Note: the PDK is modified. The flow below ran on IHP SG13G2 with a modified .lib file, in which the cells' delays, pin capacitances and power were randomly rescaled. The results are therefore not those of the original IHP SG13G2. The other PDK files (.lef, .gds, wire RC) are unchanged.

**config.mk**
```make
export PLATFORM = ihp-sg13g2
export DESIGN_NAME = input_capture_port
export DESIGN_NICKNAME = d
export VERILOG_FILES = /design/src/rtl/input_capture_port.sv
export SDC_FILE = /design/constraint.sdc
export NUM_CORES = 1
export LEC_CHECK = 0
export BUFFER_PORTS_ARGS = -buffer_cell sg13g2_buf_2
export CORE_AREA = 20 20 361 364
export DETAILED_ROUTE_END_ITERATION = 6
export DIE_AREA = 0 0 381 384
export GPL_TIMING_DRIVEN = 0
export LIB_FILES = /design/modified/sg13g2_stdcell_typ_1p20V_25C.lib
export SYNTH_ARGS = -nofsm -noshare
export SYNTH_HDL_FRONTEND = slang
export SYNTH_SLANG_ARGS = --single-unit
```
**constraint.sdc**
```tcl
create_clock -name clk -period 1.68 [get_ports clk]
set_clock_uncertainty 0.1 [all_clocks]
set_input_delay 0.168 -clock clk [delete_from_list [all_inputs] [get_ports clk]]
set_output_delay 0.168 -clock clk [all_outputs]
set_load 0.01 [all_outputs]
```
**src/rtl/input_capture_port.sv**
```systemverilog
// rtl/input_capture_port.sv - debounced board-input capture port with edge latching, irq and a 4-word register window
module input_capture_port #(
    parameter int WIDTH           = 16,
    parameter int DEBOUNCE_CYCLES = 50000,
    parameter int EDGE_MODE       = 0,
    parameter int INIT_LEVEL      = 0
) (
    input  logic             clk,
    input  logic             reset,
    input  logic [1:0]       avs_address,
    input  logic             avs_read,
    input  logic             avs_write,
    input  logic [31:0]      avs_writedata,
    output logic [31:0]      avs_readdata,
    input  logic [WIDTH-1:0] pins_in,
    output logic             irq
);

    localparam int               CW       = $clog2(DEBOUNCE_CYCLES + 1);
    localparam logic [CW-1:0]    CNT_LAST = CW'(DEBOUNCE_CYCLES - 1);
    localparam logic [WIDTH-1:0] DEB_INIT = {WIDTH{INIT_LEVEL[0]}};

    logic [WIDTH-1:0] sync1_q, sync2_q;
    logic [WIDTH-1:0] deb_q, deb_d;
    logic [CW-1:0]    cnt_q [WIDTH];
    logic [CW-1:0]    cnt_d [WIDTH];
    logic [WIDTH-1:0] mask_q, mask_d;
    logic [WIDTH-1:0] ecap_q, ecap_d;
    logic [31:0]      rdata_q, rdata_d;
    logic [WIDTH-1:0] edges;
    logic [WIDTH-1:0] clr;
    logic [31:0]      rd_word;
    logic             wdata_unused;

    assign wdata_unused = ^avs_writedata;

    // Counter runs only while the synchronized pin disagrees with the accepted level.
    always_comb begin
        deb_d = deb_q;
        for (int i = 0; i < WIDTH; i++) begin
            cnt_d[i] = '0;
            if (sync2_q[i] != deb_q[i]) begin
                if (cnt_q[i] == CNT_LAST) begin
                    deb_d[i] = sync2_q[i];
                end else begin
                    cnt_d[i] = cnt_q[i] + CW'(1);
                end
            end
        end
    end

    always_comb begin
        if (EDGE_MODE == 0) begin
            edges = deb_d & ~deb_q;
        end else if (EDGE_MODE == 1) begin
            edges = ~deb_d & deb_q;
        end else begin
            edges = deb_d ^ deb_q;
        end
    end

    // A new edge outranks a simultaneous write-1-to-clear.
    always_comb begin
        clr    = (avs_write && avs_address == 2'd2) ? avs_writedata[WIDTH-1:0] : '0;
        ecap_d = (ecap_q & ~clr) | edges;
        mask_d = (avs_write && avs_address == 2'd1) ? avs_writedata[WIDTH-1:0] : mask_q;
    end

    always_comb begin
        rd_word = '0;
        case (avs_address)
            2'd0:    rd_word[WIDTH-1:0] = deb_q;
            2'd1:    rd_word[WIDTH-1:0] = mask_q;
            2'd2:    rd_word[WIDTH-1:0] = ecap_q;
            default: rd_word[WIDTH-1:0] = sync2_q;
        endcase
        rdata_d = avs_read ? rd_word : rdata_q;
    end

    always_ff @(posedge clk) begin
        if (reset) begin
            sync1_q <= '0;
            sync2_q <= '0;
            deb_q   <= DEB_INIT;
            mask_q  <= '0;
            ecap_q  <= '0;
            rdata_q <= '0;
            for (int i = 0; i < WIDTH; i++) begin
                cnt_q[i] <= '0;
            end
        end else begin
            sync1_q <= pins_in;
            sync2_q <= sync1_q;
            deb_q   <= deb_d;
            mask_q  <= mask_d;
            ecap_q  <= ecap_d;
            rdata_q <= rdata_d;
            for (int i = 0; i < WIDTH; i++) begin
                cnt_q[i] <= cnt_d[i];
            end
        end
    end

    assign avs_readdata = rdata_q;
    assign irq          = |(ecap_q & mask_q);

endmodule
```
**ihp-sg13g2_excerpts/config.mk**
```make
# Some lines of ihp-sg13g2/config.mk
# The design's config.mk overrides what is set with ?=.
export DONT_USE_CELLS += \
sg13g2_lgcp_1 \
sg13g2_sighold \
sg13g2_slgcp_1 \
sg13g2_dfrbp_2
export CORE_MARGIN ?= 17.5
export PLACE_DENSITY ?= 0.65
export MIN_ROUTING_LAYER    ?= Metal2
export MAX_ROUTING_LAYER    ?= Metal5
```
**ihp-sg13g2_excerpts/tech.lef**
```lef
# Some lines of ihp-sg13g2/lef/sg13g2_tech.lef
LAYER Metal1
  TYPE ROUTING ;
  DIRECTION HORIZONTAL ;
  PITCH 0.42 ;
  WIDTH 0.16 ;
END Metal1
LAYER Metal2
  TYPE ROUTING ;
  DIRECTION VERTICAL ;
  PITCH 0.48 ;
  WIDTH 0.20 ;
END Metal2
LAYER Metal3
  TYPE ROUTING ;
  DIRECTION HORIZONTAL ;
  PITCH 0.42 ;
  WIDTH 0.20 ;
END Metal3
LAYER Metal4
  TYPE ROUTING ;
  DIRECTION VERTICAL ;
  PITCH 0.48 ;
  WIDTH 0.20 ;
END Metal4
LAYER Metal5
  TYPE ROUTING ;
  DIRECTION HORIZONTAL ;
  PITCH 0.42 ;
  WIDTH 0.20 ;
END Metal5
# Some lines of ihp-sg13g2/lef/sg13g2_stdcell.lef
SITE CoreSite
  CLASS CORE ;
  SIZE 0.48 BY 3.78 ;
END CoreSite
```
**ihp-sg13g2_excerpts/setRC.tcl**
```tcl
# Some lines of ihp-sg13g2/setRC.tcl
# kohm/um and pF/um, for estimates until the routed wires are extracted.
set_layer_rc -layer Metal2 -resistance 2.53519E-03 -capacitance 1.69121E-04
set_layer_rc -layer Metal3 -resistance 1.54329E-03 -capacitance 1.82832E-04
set_layer_rc -layer Metal4 -resistance 6.31424E-04 -capacitance 1.66454E-04
set_layer_rc -layer Metal5 -resistance 6.84051E-04 -capacitance 8.57431E-05
set_wire_rc -signal -resistance 2.07259E-03 -capacitance 1.73072E-04
set_wire_rc -clock -resistance 2.48603E-03 -capacitance 1.44812E-04
```
**ihp-sg13g2_excerpts/modified/cells.lib**
```liberty
/* Modified .lib (not the original IHP SG13G2 values) */
/* Excerpt of the modified library that the flow read. It holds, for a selection of cell families,
   the type with the most total area after synthesis (run 1). Some cells of the worst setup path
   after layout (run 1) are included. Some of that path's arcs have their delay table, with only the
   index points near the path's slews and loads. Of an arc's conditions, only those that set its
   delay on the path are kept. The other tables are samples, cut to their first index points. Other
   cells, attributes and tables are omitted. */
/* /design/modified/sg13g2_stdcell_typ_1p20V_25C.lib (modified) */
library (sg13g2_stdcell_typ_1p20V_25C) {
  delay_model : table_lookup;
  capacitive_load_unit (1,pf);
  leakage_power_unit : "1pW";
  time_unit : "1ns";
  voltage_unit : "1V";
  nom_voltage : 1.2;
  power_lut_template (POWER_7x7ds1) {
    variable_1 : input_transition_time;
    variable_2 : total_output_net_capacitance;
  }
  lu_table_template (TIMING_DELAY_7x7ds1) {
    variable_1 : input_net_transition;
    variable_2 : total_output_net_capacitance;
  }
  power_lut_template (passive_POWER_7x1ds1) {
    variable_1 : input_transition_time;
  }
  cell (sg13g2_a21o_2) {
    area : 14.5152;
    pin (X) {
      direction : "output";
      function : "((A1*A2)+B1)";
      timing () {
        related_pin : "A1";
        timing_sense : positive_unate;
        timing_type : combinational;
        when : "!B1";
        cell_rise (TIMING_DELAY_7x7ds1) {
          index_1 ("0.174, 0.3294");
          index_2 ("0.001, 0.0468");
          values ( \
            "0.219356, 0.334474", \
            "0.277172, 0.397899" \
          );
        }
      }
    }
    pin (A1) {
      direction : "input";
      capacitance : 0.00339151;
      rise_capacitance : 0.00335163;
      fall_capacitance : 0.00343141;
    }
    pin (A2) {
      direction : "input";
      capacitance : 0.00338408;
      rise_capacitance : 0.00341576;
      fall_capacitance : 0.00335241;
    }
    pin (B1) {
      direction : "input";
      capacitance : 0.00321578;
      rise_capacitance : 0.00327047;
      fall_capacitance : 0.00316109;
    }
  }
  cell (sg13g2_a21oi_1) {
    area : 9.072;
    cell_leakage_power : 89.2921;
    pin (Y) {
      direction : "output";
      function : "!((A1*A2)+B1)";
    }
    pin (A1) {
      direction : "input";
      capacitance : 0.00352629;
      rise_capacitance : 0.00349353;
      fall_capacitance : 0.00355905;
    }
    pin (A2) {
      direction : "input";
      capacitance : 0.0035679;
      rise_capacitance : 0.00362211;
      fall_capacitance : 0.0035137;
    }
    pin (B1) {
      direction : "input";
      capacitance : 0.0033676;
      rise_capacitance : 0.0034501;
      fall_capacitance : 0.00328511;
    }
  }
  cell (sg13g2_and4_1) {
    area : 14.5152;
    cell_leakage_power : 139.756;
    pin (X) {
      direction : "output";
      function : "(A*B*C*D)";
      timing () {
        related_pin : "A";
        timing_sense : positive_unate;
        timing_type : combinational;
        cell_rise (TIMING_DELAY_7x7ds1) {
          index_1 ("0.0186, 0.0966");
          index_2 ("0.001, 0.0234, 0.039");
          values ( \
            "0.159296, 0.27531, 0.339105", \
            "0.201404, 0.318378, 0.38206" \
          );
        }
      }
    }
    pin (A) {
      direction : "input";
      capacitance : 0.00255935;
      rise_capacitance : 0.00254491;
      fall_capacitance : 0.00257379;
    }
    pin (B) {
      direction : "input";
      capacitance : 0.00269545;
      rise_capacitance : 0.00273268;
      fall_capacitance : 0.00265821;
    }
    pin (C) {
      direction : "input";
      capacitance : 0.00269049;
      rise_capacitance : 0.00273777;
      fall_capacitance : 0.0026432;
    }
    pin (D) {
      direction : "input";
      capacitance : 0.00269908;
      rise_capacitance : 0.00275656;
      fall_capacitance : 0.00264159;
    }
  }
  cell (sg13g2_buf_1) {
    area : 7.2576;
    cell_leakage_power : 68.3965;
    pin (X) {
      direction : "output";
      function : "A";
    }
    pin (A) {
      direction : "input";
      capacitance : 0.00221812;
      rise_capacitance : 0.00224688;
      fall_capacitance : 0.00218937;
    }
  }
  cell (sg13g2_buf_8) {
    area : 23.5872;
    pin (X) {
      direction : "output";
      function : "A";
      timing () {
        related_pin : "A";
        timing_sense : positive_unate;
        timing_type : combinational;
        cell_rise (TIMING_DELAY_7x7ds1) {
          index_1 ("0.0186, 0.0966");
          index_2 ("0.001, 0.1872");
          values ( \
            "0.0771012, 0.177621", \
            "0.129276, 0.231419" \
          );
        }
      }
    }
    pin (A) {
      direction : "input";
      capacitance : 0.00839446;
      rise_capacitance : 0.00853467;
      fall_capacitance : 0.00825427;
    }
  }
  cell (sg13g2_dfrbpq_1) {
    area : 48.9888;
    cell_leakage_power : 280.784;
    pin (Q) {
      direction : "output";
      function : "IQ";
      timing () {
        related_pin : "CLK";
        timing_sense : non_unate;
        timing_type : rising_edge;
        cell_rise (TIMING_DELAY_7x7ds1) {
          index_1 ("0.0186, 0.0966, 0.174");
          index_2 ("0.001, 0.0234, 0.039");
          values ( \
            "0.184448, 0.261436, 0.312549", \
            "0.228782, 0.306448, 0.357698", \
            "0.259071, 0.336595, 0.387832" \
          );
        }
      }
    }
    pin (CLK) {
      direction : "input";
      capacitance : 0.00271429;
      rise_capacitance : 0.00290996;
      fall_capacitance : 0.002486;
      internal_power () {
        rise_power (passive_POWER_7x1ds1) {
          index_1 ("0.0186, 0.0966, 0.174");
          values ( \
            "0.0146922, 0.0141785, 0.0142136" \
          );
        }
      }
    }
    pin (D) {
      direction : "input";
      capacitance : 0.00139123;
      rise_capacitance : 0.00138134;
      fall_capacitance : 0.00140113;
    }
    pin (RESET_B) {
      direction : "input";
      capacitance : 0.00498493;
      rise_capacitance : 0.00499466;
      fall_capacitance : 0.00497681;
    }
    ff (IQ,IQN) {
      clear : "RESET_B'";
      clocked_on : "CLK";
      next_state : "D";
    }
  }
  cell (sg13g2_inv_1) {
    area : 5.4432;
    cell_leakage_power : 48.5125;
    pin (Y) {
      direction : "output";
      function : "!(A)";
      timing () {
        related_pin : "A";
        timing_sense : negative_unate;
        timing_type : combinational;
        cell_rise (TIMING_DELAY_7x7ds1) {
          index_1 ("0.0186, 0.0966, 0.174");
          index_2 ("0.001, 0.0234, 0.039");
          values ( \
            "0.0292019, 0.120554, 0.181955", \
            "0.0565634, 0.180878, 0.244726", \
            "0.0702322, 0.228663, 0.299957" \
          );
        }
      }
    }
    pin (A) {
      direction : "input";
      capacitance : 0.0026954;
      rise_capacitance : 0.00274405;
      fall_capacitance : 0.00264677;
    }
  }
  cell (sg13g2_mux4_1) {
    area : 38.1024;
    cell_leakage_power : 474.275;
    pin (X) {
      direction : "output";
      function : "(A0*(!S0*!S1))+(A1*(S0*!S1))+(A2*(!S0*S1))+(A3*(S0*S1))";
      timing () {
        related_pin : "A0";
        timing_sense : positive_unate;
        timing_type : combinational;
        cell_rise (TIMING_DELAY_7x7ds1) {
          index_1 ("0.0186, 0.0966");
          index_2 ("0.001, 0.0234, 0.039");
          values ( \
            "0.169116, 0.267125, 0.322435", \
            "0.209649, 0.307823, 0.363154" \
          );
        }
      }
    }
    pin (A0) {
      direction : "input";
      capacitance : 0.0028937;
      rise_capacitance : 0.00293892;
      fall_capacitance : 0.00284848;
    }
    pin (A1) {
      direction : "input";
      capacitance : 0.00287013;
      rise_capacitance : 0.00291257;
      fall_capacitance : 0.0028277;
    }
    pin (A2) {
      direction : "input";
      capacitance : 0.00289229;
      rise_capacitance : 0.00293571;
      fall_capacitance : 0.00284887;
    }
    pin (A3) {
      direction : "input";
      capacitance : 0.00295652;
      rise_capacitance : 0.00299873;
      fall_capacitance : 0.00291431;
    }
    pin (S0) {
      direction : "input";
      capacitance : 0.00857873;
      rise_capacitance : 0.0102239;
      fall_capacitance : 0.00693358;
    }
    pin (S1) {
      direction : "input";
      capacitance : 0.00521877;
      rise_capacitance : 0.00527623;
      fall_capacitance : 0.00516131;
    }
  }
  cell (sg13g2_nand4_1) {
    area : 10.8864;
    cell_leakage_power : 48.5331;
    pin (Y) {
      direction : "output";
      function : "!(A*B*C*D)";
      timing () {
        related_pin : "A";
        timing_sense : negative_unate;
        timing_type : combinational;
        cell_fall (TIMING_DELAY_7x7ds1) {
          index_1 ("0.0186, 0.0966");
          index_2 ("0.001, 0.0234");
          values ( \
            "0.0851419, 0.351953", \
            "0.124093, 0.401556" \
          );
        }
      }
    }
    pin (A) {
      direction : "input";
      capacitance : 0.00284232;
      rise_capacitance : 0.00287345;
      fall_capacitance : 0.00281118;
    }
    pin (B) {
      direction : "input";
      capacitance : 0.00298024;
      rise_capacitance : 0.00307591;
      fall_capacitance : 0.00288455;
    }
    pin (C) {
      direction : "input";
      capacitance : 0.00299878;
      rise_capacitance : 0.00310704;
      fall_capacitance : 0.00289052;
    }
    pin (D) {
      direction : "input";
      capacitance : 0.00296935;
      rise_capacitance : 0.00309006;
      fall_capacitance : 0.00284865;
    }
  }
  cell (sg13g2_nor2_1) {
    area : 7.2576;
    cell_leakage_power : 72.9727;
    pin (Y) {
      direction : "output";
      function : "!(A+B)";
      internal_power () {
        related_pin : "B";
        rise_power (POWER_7x7ds1) {
          index_1 ("0.0186, 0.0966, 0.174");
          index_2 ("0.001, 0.0234");
          values ( \
            "0.00210409, 0.00249764", \
            "0.00202551, 0.00225905", \
            "0.00217066, 0.00223821" \
          );
        }
      }
    }
    pin (A) {
      direction : "input";
      capacitance : 0.00419614;
      rise_capacitance : 0.00415681;
      fall_capacitance : 0.00423547;
    }
    pin (B) {
      direction : "input";
      capacitance : 0.0040283;
      rise_capacitance : 0.00413002;
      fall_capacitance : 0.00392657;
    }
  }
  cell (sg13g2_nor2_2) {
    area : 10.8864;
    pin (Y) {
      direction : "output";
      function : "!(A+B)";
      timing () {
        related_pin : "B";
        timing_sense : negative_unate;
        timing_type : combinational;
        cell_fall (TIMING_DELAY_7x7ds1) {
          index_1 ("0.0186, 0.0966, 0.174");
          index_2 ("0.001, 0.0234, 0.039");
          values ( \
            "0.0329944, 0.0795094, 0.108642", \
            "0.0645176, 0.145373, 0.182765", \
            "0.0811316, 0.188483, 0.236312" \
          );
        }
      }
    }
    pin (A) {
      direction : "input";
      capacitance : 0.00800858;
      rise_capacitance : 0.00794549;
      fall_capacitance : 0.00807168;
    }
    pin (B) {
      direction : "input";
      capacitance : 0.00773396;
      rise_capacitance : 0.00793655;
      fall_capacitance : 0.00753136;
    }
  }
  cell (sg13g2_o21ai_1) {
    area : 9.072;
    cell_leakage_power : 63.32;
    pin (Y) {
      direction : "output";
      function : "!((A1+A2)*B1)";
      timing () {
        related_pin : "A1";
        timing_sense : negative_unate;
        timing_type : combinational;
        cell_rise (TIMING_DELAY_7x7ds1) {
          index_1 ("0.0186, 0.0966");
          index_2 ("0.001, 0.0234");
          values ( \
            "0.0761993, 0.254935", \
            "0.108697, 0.291876" \
          );
        }
      }
    }
    pin (A1) {
      direction : "input";
      capacitance : 0.00380985;
      rise_capacitance : 0.00391452;
      fall_capacitance : 0.00370518;
    }
    pin (A2) {
      direction : "input";
      capacitance : 0.00377488;
      rise_capacitance : 0.00398612;
      fall_capacitance : 0.00356364;
    }
    pin (B1) {
      direction : "input";
      capacitance : 0.00362688;
      rise_capacitance : 0.00372857;
      fall_capacitance : 0.00352519;
    }
  }
  cell (sg13g2_or4_1) {
    area : 14.5152;
    cell_leakage_power : 115.421;
    pin (X) {
      direction : "output";
      function : "(A+B+C+D)";
      timing () {
        related_pin : "A";
        timing_sense : positive_unate;
        timing_type : combinational;
        cell_rise (TIMING_DELAY_7x7ds1) {
          index_1 ("0.0186, 0.0966, 0.174");
          index_2 ("0.001, 0.0234");
          values ( \
            "0.085113, 0.172861", \
            "0.139394, 0.226949", \
            "0.176903, 0.266014" \
          );
        }
      }
    }
    pin (A) {
      direction : "input";
      capacitance : 0.00333833;
      rise_capacitance : 0.00335532;
      fall_capacitance : 0.00332134;
    }
    pin (B) {
      direction : "input";
      capacitance : 0.00322132;
      rise_capacitance : 0.0032666;
      fall_capacitance : 0.00317606;
    }
    pin (C) {
      direction : "input";
      capacitance : 0.00317906;
      rise_capacitance : 0.00324483;
      fall_capacitance : 0.00311331;
    }
    pin (D) {
      direction : "input";
      capacitance : 0.00307315;
      rise_capacitance : 0.00320768;
      fall_capacitance : 0.00293863;
    }
  }
  cell (sg13g2_tiehi) {
    area : 7.2576;
    cell_leakage_power : 58.6468;
    pin (L_HI) {
      direction : "output";
      function : "1";
    }
  }
  cell (sg13g2_xnor2_1) {
    area : 14.5152;
    cell_leakage_power : 130.494;
    pin (Y) {
      direction : "output";
      function : "!(A^B)";
      timing () {
        related_pin : "A";
        timing_sense : non_unate;
        timing_type : combinational;
        cell_rise (TIMING_DELAY_7x7ds1) {
          index_1 ("0.0186, 0.0966, 0.174");
          index_2 ("0.001, 0.0234");
          values ( \
            "0.055484, 0.190143", \
            "0.0835766, 0.222955", \
            "0.101028, 0.251294" \
          );
        }
      }
      internal_power () {
        related_pin : "B";
        rise_power (POWER_7x7ds1) {
          index_1 ("0.0186, 0.0966, 0.174");
          index_2 ("0.001, 0.0234");
          values ( \
            "0.00986378, 0.00982278", \
            "0.00944566, 0.00964115", \
            "0.00945258, 0.00965843" \
          );
        }
      }
    }
    pin (A) {
      direction : "input";
      capacitance : 0.00652128;
      rise_capacitance : 0.00655978;
      fall_capacitance : 0.00648278;
    }
    pin (B) {
      direction : "input";
      capacitance : 0.00590244;
      rise_capacitance : 0.00592715;
      fall_capacitance : 0.00587773;
    }
  }
}
```
Results with the modified .lib:
* Cells and area after synthesis (run 1), for the excerpt's cell types *
instances and area
  cell type                      number  area of all instances (um^2)
  dfrbpq_1                       352     17,244.1
  xnor2_1                        179     2,598.2
  nor2_1                         255     1,850.7
  buf_1                          213     1,545.9
  nand4_1                        94      1,023.3
  buf_8                          30      707.6
  a21oi_1                        69      626.0
  mux4_1                         16      609.6
  nor2_2                         50      544.3
  inv_1                          79      430.0
  and4_1                         28      406.4
  o21ai_1                        38      344.7
  or4_1                          11      159.7
  a21o_2                         5       72.6
  tiehi                          1       7.3
  types not in the excerpt (20)  599     6,308.4
  all cells                      2,019   34,478.7

* Worst setup path after layout (run 1), arc by arc *
Extracted parasitics: loads include the wires, and delays are computed at the effective capacitance, not at the whole load.

start of the path
  path type = register to register
  launch clock arrival = 0.4107 ns

arc by arc
  cell type  timing arc  edge in and out  wire delay to the input (ns)  input transition (ns)  load capacitance (pF)  cell delay (ns)  arrival at the output (ns)
  dfrbpq_1   CLK->Q      rise->rise       0.0000                        0.0350                 0.0100                 0.2246           0.6353
  buf_8      A->X        rise->rise       0.0001                        0.0589                 0.0205                 0.1146           0.7500
  nand4_1    A->Y        rise->fall       0.0002                        0.0347                 0.0052                 0.1430           0.8932
  buf_4      A->X        fall->fall       0.0001                        0.1510                 0.0124                 0.1730           1.0663
  nor4_2     C->Y        fall->rise       0.0001                        0.0407                 0.0106                 0.2606           1.3270
  a21o_2     A1->X       rise->rise       0.0001                        0.2800                 0.0347                 0.3458           1.6729
  buf_16     A->X        rise->rise       0.0008                        0.1301                 0.0408                 0.1548           1.8285
  buf_16     A->X        rise->rise       0.0005                        0.0398                 0.0772                 0.1121           1.9411
  nor2_2     B->Y        rise->fall       0.0009                        0.0451                 0.0041                 0.0517           1.9937

at the end point
  data arrival time = 1.9938 ns
  data required time = 1.8418 ns
  slack = -0.1519 ns

Results with the modified .lib:
==> metrics.txt, run 1 <==
RSZ-0062 raised after global routing true; Final Worst Setup Slack -152 ps; worst slew pin tran 486 ps; max-fanout violation count 0; Die W 381 µm; Design Power 25.7 mW; CTS root buf buf_16; gr usage total 5.20%; CP max stage delay 350 ps; Bufs and invs on worst path 4; fin crit share 109%; H-tree depth reported by CTS 3; worst-case clock buffer depth 3; multiplexer area fraction after synthesis 1.82%; Sw Share 11.1%; height of the die 384 µm; WL final 60.5 mm; TritonCTS Buffers 53; largest net degree at the start of global routing 9; 1st-pass router iterations 5; cell count after synthesis 2019; static leakage 4570 nW; Syn Area/Cell 17.1 µm²; ANT nets after route 0; #FFs+latches synth 352; Residual DRC 0; DR vias 13900; Final Hold Fails 0; proportion of layout cells with a drive suffix above 1 26.2%; Max-Cap Viols 0; synth warn 1; area of the multi-input gates 14800 µm²; Core Box Area 116000 µm²; relative slew slack 80.6%; Yosys top cell area share 50.0%; status finished, violations left; post-synthesis xor/xnor area fraction 10.5%; die area 146000 µm²; max-slew violations 0; Final Util 38.6%; clock period minus worst slack 1830 ps; Hold WS 152 ps; Peak Freq 546 MHz; CP max-delay cell a21o_2; TAP cells 0; clock slew at reported path FFs 40 ps; most area-hungry cell type in the Yosys netlist dfrbpq_1; critical path startpoint category register; Synth cell types 35; via density per instance 5.22; WP data required 1840 ps; CTS tree done; CP Cell Sequence buf_8, nand4_1, buf_4, nor4_2, a21o_2, buf_16, buf_16, nor2_2; Post-DP HPWL 41.9 mm; RePlAce Congestion 0.482; Switch Pwr 2.85 mW; sequential element share of the synthesized area 50.0%; WS Path Type reg2reg; Initial DRC Count 557; Worst Path Arrival 1990 ps; Simple-Gate Fraction of Synth Area 22.7%; Cell Int Power 22.9 mW; Reg area 17400 µm²; ant diodes 0; pwr/cell area 574 nW/µm²; compound-cell area share of the yosys netlist 3.65%; worst skew pair latency 410 ps; CP Capture Type register; Setup TNS -9360 ps; Most used DFF post-synth dfrbpq_1; vias in the first global route 14200; main combinational cell family by area after synthesis simple AND/OR/NAND/NOR gates; Crit path top cell by count buf_16; initial core utilization 29.7%; wire per inst 22.7 µm; synthesized area 34500 µm²; failing checks negative setup slack; first-pass GRT wire length 92.3 mm; Top Family by Delay on Critical Path buffers and inverters; Synth-to-Final Area Change 29.8%; FP Rows 90; VDD IR-drop max 0.0202 V; Clock power frac 37.9%; Seq pwr share 59.1%; Area contributors post-synth dfrbpq_1 50%, xnor2_1 7.5%, nor2_1 5.4%, buf_1 4.5%, xor2_1 3.0%; IO Pins 87; Gate power share 3.0%; initial antenna violation count 1; fin nets 2717; clock sinks 352; GRT overflow 0; Setup-failing EPs final 155; Critical Path Fanout Max 8; Port Buffers 50; worst min path class in2reg; filler cell count 7043
## cell families after synthesis
| logic type | count (synthesis) |
|---|---|
| flip-flops | 352 |
| buffers and inverters | 417 |
| other | 2 |
| multiplexers | 17 |
| XOR/XNOR | 250 |
| AO/OA/AOI/OAI | 130 |
| AND/OR/NAND/NOR | 851 |
## flip-flops by register name, summed over array words and instances, names as in the netlist
| register | flops |
|---|---|
| avs_readdata | 16 |
| sync1_q | 16 |
| sync2_q | 16 |
| cnt_q | 256 |
| mask_q | 16 |
| ecap_q | 16 |
| deb_q | 16 |
## final timing paths
path,startpoint,to,slack [ps],cells after the start
worst max register to register,cnt_q[1][18]$_SDFF_PP0_,cnt_q[1][26]$_SDFF_PP0_,-150,8
worst max-delay path,cnt_q[1][18]$_SDFF_PP0_,cnt_q[1][26]$_SDFF_PP0_,-150,8
worst min-delay path,avs_read,avs_readdata[0]$_SDFFE_PP0P_,150,4
worst min register to register,sync1_q[2]$_SDFF_PP0_,sync2_q[2]$_SDFF_PP0_,240,1
## worst reg2reg max path, delay by kind of cell, from the launching register on
kind / cells / stage delay, ps
flip-flops: 1 / 220
AO/OA/AOI/OAI: 1 / 350
AND/OR/NAND/NOR: 3 / 450
buffers and inverters: 4 / 550
## metal layers
| metal | vias to the layer above | routed length, µm | GRT usage (%) |
|---|---|---|---|
| Metal1 | 7750 | - | - |
| Metal2 | 5975 | 32000 | 12.0 |
| Metal3 | 192 | 27600 | 9.06 |
| Metal4 | 4 | 923 | 0.0170 |
| Metal5 | - | 20 | 0 |
## layout by cell type, fill, tap and decap left out, types with 71 or more instances in the layout
cell type	synthesis	routed
nand3_1	74	74
nor2_1	255	91
xor2_1	71	71
buf_1	213	303
xnor2_1	179	179
nor2_2	50	214
inv_1	79	79
nand2_1	100	93
tiehi	1	352
dfrbpq_2	0	85
nand4_1	94	94
buf_2	68	112
buf_16	6	95
dfrbpq_1	352	267
## power by group through the flow
stage / clock, mW / sequential [mW] / combinational, mW
floorplan: 0 / 15.3 / 0.397
global route: 10.1 / 15.2 / 0.832
detailed placement: 0 / 15.3 / 0.547
CTS: 9.85 / 15.2 / 0.709
finish: 9.75 / 15.2 / 0.771
global placement: 0 / 15.3 / 0.522
## what timing repair did
item / 4_1_cts / 5_1_grt
hold endpoints to repair: 41 / 0
resized for setup: 355 / 232
pin swaps: 182 / 202
gates cloned: 0 / 0
endpoints found under the setup margin: 285 / 292
setup buffers: 160 / 88
hold buffers: 32 / 0
## cell type report
cell class | instances | share of cell area [%]
Sequential cell | 352 | 38.9
Timing Repair Buffer | 349 | 9.96
Tie cell | 368 | 5.97
Clock buffer | 57 | 5.78
Multi-Input combinational cell | 1248 | 33.0
Buffer | 212 | 5.44
Inverter | 79 | 0.961
## cells in the mapped netlist, types with 15 or more instances
cell,n
inv_1,79
xor2_1,71
dfrbpq_1,352
nor4_1,67
mux4_1,16
nand2_1,100
xnor2_1,179
and4_1,28
buf_4,21
nor2_1,255
nand3_1,74
nand4_1,94
nor3_1,50
a21oi_1,69
nor2b_1,56
nor2_2,50
o21ai_1,38
and2_1,17
or2_1,15
buf_8,30
buf_2,68
buf_1,213
## per-stage QoR
| step | setup slack, ps | cell area [µm²] | cells |
|---|---|---|---|
| 2_1_floorplan | -103 | 37200 | 2385 |
| 3_3_place_gp | -466 | 37700 | 2435 |
| 3_5_place_dp | -1080 | 38000 | 2484 |
| 4_1_cts | -283 | 43700 | 2655 |
| 5_1_grt | -367 | 44800 | 2665 |
| 6_report | -152 | 44800 | 2665 |
Power figures use the tool's default switching activity.
==> run 2, diff against run 1 <==
--- a/config.mk
+++ b/config.mk
@@ -11,6 +11,7 @@
 export DIE_AREA = 0 0 381 384
 export GPL_TIMING_DRIVEN = 0
 export LIB_FILES = /design/modified/sg13g2_stdcell_typ_1p20V_25C.lib
+export PLACE_DENSITY = 0.49
 export SYNTH_ARGS = -nofsm -noshare
 export SYNTH_HDL_FRONTEND = slang
 export SYNTH_SLANG_ARGS = --single-unit
Results with the modified .lib:
==> run 2 against run 1 <==
Compared with the run above: the run still ends with negative setup slack unresolved; cell count is 0.23% lower; sequential share of layout area is 0.26 points higher; core utilization is 0.23 points lower; sequential cell count stayed put; register-to-register slack worse by 90 ps; highest routed layer unchanged; critical path depth stayed put; routed wire length is 3.3% higher; global-route usage is 0.31 points higher; design area is 0.59% lower.
==> metrics.txt, run 2 (same netlist as run 1, synthesis figures left out) <==
status finished, violations left; failing checks negative setup slack; H-tree depth reported by CTS 3; Final Util 38.4%; Hold Startpoint avs_read; Place WS -1180 ps; Final Worst Setup Slack -241 ps; VDD IR-drop max 0.0201 V; critical path startpoint category register; r2r worst-path depth 8; 1st-pass router iterations 5; flop2flop setup slack -240 ps; CTS root buf buf_16; GRT overflow 0; worst slew pin tran 492 ps; Residual DRC 0; pwr/cell area 579 nW/µm²; post-route cell area 44500 µm²; CP Capture Type register; CP max stage delay 360 ps; Metal3 usage 9.49%; fin crit share 114%; static leakage 4560 nW; Synth-to-Final Area Change 29.1%; CP Cell Sequence buf_2, nor3_2, nand4_1, o21ai_1, buf_4, buf_8, buf_16, nor2_2; Setup-failing EPs final 115; worst-case clock buffer depth 3; clock sinks 352; IO Pins 87; DR vias 13800; first-pass GRT wire length 96.9 mm; worst skew pair latency 420 ps; Worst Path Arrival 2090 ps; FF-to-FF End cnt_q[1][104]$_SDFF_PP0_; Post-DP HPWL 43.9 mm; wire per inst 23.5 µm; RR Startpoint cnt_q[1][107]$_SDFF_PP0_; commonest non-fill, non-tap cell in the layout tiehi; relative slew slack 80.4%; Hold Path Depth 4; Die W 381 µm; worst min path class in2reg; Final Hold Fails 0; Bufs and invs on worst path 4; clock slew at reported path FFs 40 ps; Placement Cell Area 38000 µm²; fin nets 2711; Core Box Area 116000 µm²; proportion of layout cells with a drive suffix above 1 25.6%; RePlAce Congestion 0.483; max-fanout violation count 0; FP Rows 90; WP data required 1850 ps; RSZ-0062 raised after global routing true; Metal2 GRT Util 12.8%; clock period minus worst slack 1920 ps; max FFs per register 256; ant diodes 0; Max-Cap Viols 0; worst hold path endpoint avs_readdata[1]$_SDFFE_PP0P_; Metal4 Usage GRT 0%; grt peak-use layer Metal2; CP max-delay cell nand4_1; most frequent cells in the layout 352 x tiehi, 300 x buf_1, 259 x dfrbpq_1, 189 x nor2_2, 179 x xnor2_1; height of the die 384 µm; filler cell count 7209; WS Path Type reg2reg; WL final 62.5 mm; Top Family by Delay on Critical Path buffers and inverters; TritonCTS Buffers 53; initial core utilization 29.7%; Critical Path Fanout Max 8; initial antenna violation count 0; die area 146000 µm²; CTS tree done; ANT nets after route 0; Initial DRC Count 479; max-slew violations 0; Largest Register cnt_q; via density per instance 5.18; Peak Freq 521 MHz; vias in the first global route 14400; TAP cells 0; Port Buffers 50; gr usage total 5.52%; Hold WS 137 ps; largest net degree at the start of global routing 9; Design Power 25.7 mW
run 2: cell count changes in the layout (fill, tap and decap cells not counted), moves of 2 or more:
cell | before | now
buf_1 | 303 | 300
buf_2 | 112 | 115
nand2_1 | 93 | 91
dfrbpq_2 | 85 | 93
buf_8 | 36 | 26
dfrbpq_1 | 267 | 259
buf_4 | 40 | 45
nor2_2 | 214 | 189
nor2_1 | 91 | 116
nand2_2 | 7 | 9
run 2: cell type report:
type | instances | area [µm²] | area share [%]
clock buffer | 57 | 2590 | 5.81
buffer | 202 | 2350 | 5.28
multi-input combinational | 1248 | 14700 | 33.1
inverter | 79 | 430 | 0.966
tie | 368 | 2670 | 6.00
timing repair buffer | 353 | 4340 | 9.75
sequential | 352 | 17400 | 39.1
run 2: timing repair:
item,in CTS,in global routing
pin swaps,177,154
hold endpoints to repair,41,0
hold buffers,32,0
gates resized for setup,374,200
endpoints found under the setup margin,291,283
setup buffers,154,103
run 2: worst max-delay path by stage:
stage               depth (start not counted)                  endpoint                     start  slack [ps]
finish                                      8  cnt_q[1][104]$_SDFF_PP0_  cnt_q[1][107]$_SDFF_PP0_        -240
global route                                4                       irq    mask_q[7]$_SDFFE_PP0P_        -400
CTS                                         9   cnt_q[0][46]$_SDFF_PP0_   cnt_q[0][32]$_SDFF_PP0_        -310
detailed placement                          9   cnt_q[1][59]$_SDFF_PP0_                     reset       -1180
global placement                            4     sync2_q[9]$_SDFF_PP0_                     reset        -620
floorplan                                   8   cnt_q[1][27]$_SDFF_PP0_   cnt_q[1][18]$_SDFF_PP0_        -100
run 2: routing by layer:
metal   vias to the layer above  routed length, µm
Metal5                        -                  4
Metal2                     5979              33500
Metal4                        2                356
Metal1                     7725                  -
Metal3                       77              28600
run 2: power breakdown:
part	total [mW]	internal [mW]	switching (mW)
registers	15.2	15.2	0.0251
logic	0.763	0.419	0.343
clock network	9.80	7.27	2.53
total	25.7	22.8	2.90
run 2: tightest hold or removal path, cell delays in order:
cell	delay [ps]
buf_1	180
nor2b_1	120
a21oi_1	80
nor2_1	60
run 2: metrics by stage:
stage | instances | TNS (ps)
floorplan | 2385 | -4960
global placement | 2435 | -65110
detailed placement | 2484 | -228920
CTS | 2646 | -17220
global route | 2659 | -28520
finish | 2659 | -8490
==> run 3, diff against run 2 <==
--- a/config.mk
+++ b/config.mk
@@ -11,7 +11,7 @@
 export DIE_AREA = 0 0 381 384
 export GPL_TIMING_DRIVEN = 0
 export LIB_FILES = /design/modified/sg13g2_stdcell_typ_1p20V_25C.lib
-export PLACE_DENSITY = 0.49
+export PLACE_DENSITY = 0.47
 export SYNTH_ARGS = -nofsm -noshare
 export SYNTH_HDL_FRONTEND = slang
 export SYNTH_SLANG_ARGS = --single-unit
==> constraint.sdc (replaced) <==
create_clock -name clk -period 2.23 [get_ports clk]
set_clock_uncertainty 0.1 [all_clocks]
set_input_delay 0.223 -clock clk [delete_from_list [all_inputs] [get_ports clk]]
set_output_delay 0.223 -clock clk [all_outputs]
set_load 0.01 [all_outputs]
Results with the modified .lib:
==> run 3 against run 2 <==
Compared with the run above: the flow now finishes without violations; global-route usage shrank 0.36 points; routed wire length is 8.2% lower; core utilization down 2.6 points; non-clock buffer count fell by 61; largest cell class unchanged.
==> metrics.txt, run 3 (same netlist as run 1, synthesis figures left out) <==
Setup-failing EPs final 0; WP data required 2400 ps; Post-DP HPWL 43.7 mm; status completed; max FFs per register 256; Seq pwr share 59.2%; Largest Register cnt_q; Die W 381 µm; Switch Pwr 2.16 mW; H-tree depth reported by CTS 3; worst-case clock buffer depth 3; IO Pins 87; CP max stage delay 290 ps; GRT overflow 0; vias in the first global route 14000; DR vias 13400; CP max-delay cell or4_1; worst slew pin tran 488 ps; CP Cell Sequence buf_2, nand4_1, buf_4, buf_2, or4_1, o21ai_1, buf_4, buf_8, buf_4, nor2_1; largest net degree at the start of global routing 9; CTS tree done; relative slew slack 80.5%; Layout Cells excl Fill 2598; first-pass GRT wire length 90.8 mm; Clock power frac 38.3%; Critical Path Fanout Max 8; initial antenna violation count 0; most frequent cells in the layout 352 x dfrbpq_1, 352 x tiehi, 261 x buf_1, 254 x nor2_1, 179 x xnor2_1; Top Family by Delay on Critical Path buffers and inverters; FP Rows 90; RSZ-0062 raised after global routing true; Cell Int Power 17.1 mW; RR Startpoint cnt_q[0][113]$_SDFF_PP0_; Final Hold Fails 0; die area 146000 µm²; Final Worst Setup Slack 122 ps; dpl cells 2484; CP Capture Type register; WL final 57.4 mm; TritonCTS Buffers 53; Crit path top cell by count buf_4; Synth-to-Final Area Change 20.4%; CP Launch Point cnt_q[0][113]$_SDFF_PP0_; TAP cells 0; Bufs and invs on worst path 6; Gate power share 2.5%; Placement Cell Area 37900 µm²; post-route cell area 41500 µm²; WS Path Type reg2reg; ANT nets after route 0; gr usage total 5.16%; clock slew at reported path FFs 40 ps; Core Box Area 116000 µm²; proportion of layout cells with a drive suffix above 1 12.5%; RePlAce Congestion 0.484; max-slew violations 0; fin crit share 94.5%; Residual DRC 0; Port Buffers 50; fin nets 2650; max-fanout violation count 0; Hold Startpoint avs_writedata[4]; height of the die 384 µm; Design Power 19.3 mW; worst skew pair latency 420 ps; Max-Cap Viols 0; Sw Share 11.2%; Hold WS 55.5 ps; VDD IR-drop max 0.00739 V; Place WS -659 ps; 1st-pass router iterations 4; critical path startpoint category register; clock sinks 352; Peak Freq 474 MHz; Initial DRC Count 407; static leakage 4710 nW; initial core utilization 29.7%; ant diodes 0; Worst Path Arrival 2270 ps; via density per instance 5.15; CTS root buf buf_16; worst min path class in2reg; clock period minus worst slack 2110 ps; wire per inst 22.1 µm; pwr/cell area 465 nW/µm²
## run 3: cell types whose count changed in the layout (fill, tap and decap cells not counted), moves of 16 or more
cell / before / now
nor2_1: 116 / 254
nor2_2: 189 / 51
dfrbpq_1: 259 / 352
dfrbpq_2: 93 / 0
nor4_1: 7 / 65
nor4_2: 69 / 11
buf_1: 300 / 261
buf_16: 94 / 64
nor3_1: 34 / 50
nor3_2: 16 / 0
## run 3: final timing paths
path                                                  to  cells after the start  slack, ps
worst max-delay path            cnt_q[0][120]$_SDFF_PP0_                     10        120
worst min-delay path              mask_q[4]$_SDFFE_PP0P_                      3         60
worst max register to register  cnt_q[0][120]$_SDFF_PP0_                     10        120
worst min register to register    sync2_q[15]$_SDFF_PP0_                      1        250
## run 3: stage by stage
step / TNS [ps] / util [%]
2_1_floorplan: 0 / -
3_3_place_gp: 0 / 32.4
3_5_place_dp: -85210 / 32.7
4_1_cts: 0 / 35.5
5_1_grt: -312 / 35.8
6_report: 0 / 35.8
## run 3: routing by layer
layer   track usage [%]  wire [µm]
Metal4                0        196
Metal3             9.26      27400
Metal2             11.5      29800
Metal5                0          0
## run 3: power by group through the flow
stage          Sequential [mW]  Clock (mW)  Combinational [mW]
6_report                  11.4        7.38               0.486
2_1_floorplan             11.5           0               0.297
3_3_place_gp              11.6           0               0.398
4_1_cts                   11.4        7.51               0.473
5_1_grt                   11.4        7.76               0.537
3_5_place_dp              11.6           0               0.418
## run 3: cell type report
type / instances / area [µm²]
Buffer: 336 / 3500
Inverter: 79 / 430
Fill cell: 7394 / 74400
Clock buffer: 57 / 2590
Multi-Input combinational cell: 1248 / 13400
Timing Repair Buffer: 158 / 1730
Sequential cell: 352 / 17200
Tie cell: 368 / 2670
## run 3: repair_timing
action / 4_1_cts / 5_1_grt
pin swaps: 11 / 21
setup endpoints to repair: 140 / 131
setup buffers: 6 / 22
resized for setup: 35 / 28
cloned: 0 / 0
hold endpoints to repair: 31 / 0
hold buffers: 31 / 0
## run 3: worst min-delay path, cell delays in order
cell and delay, ps:
buf_2 120, nand2_1 80, a21oi_1 90
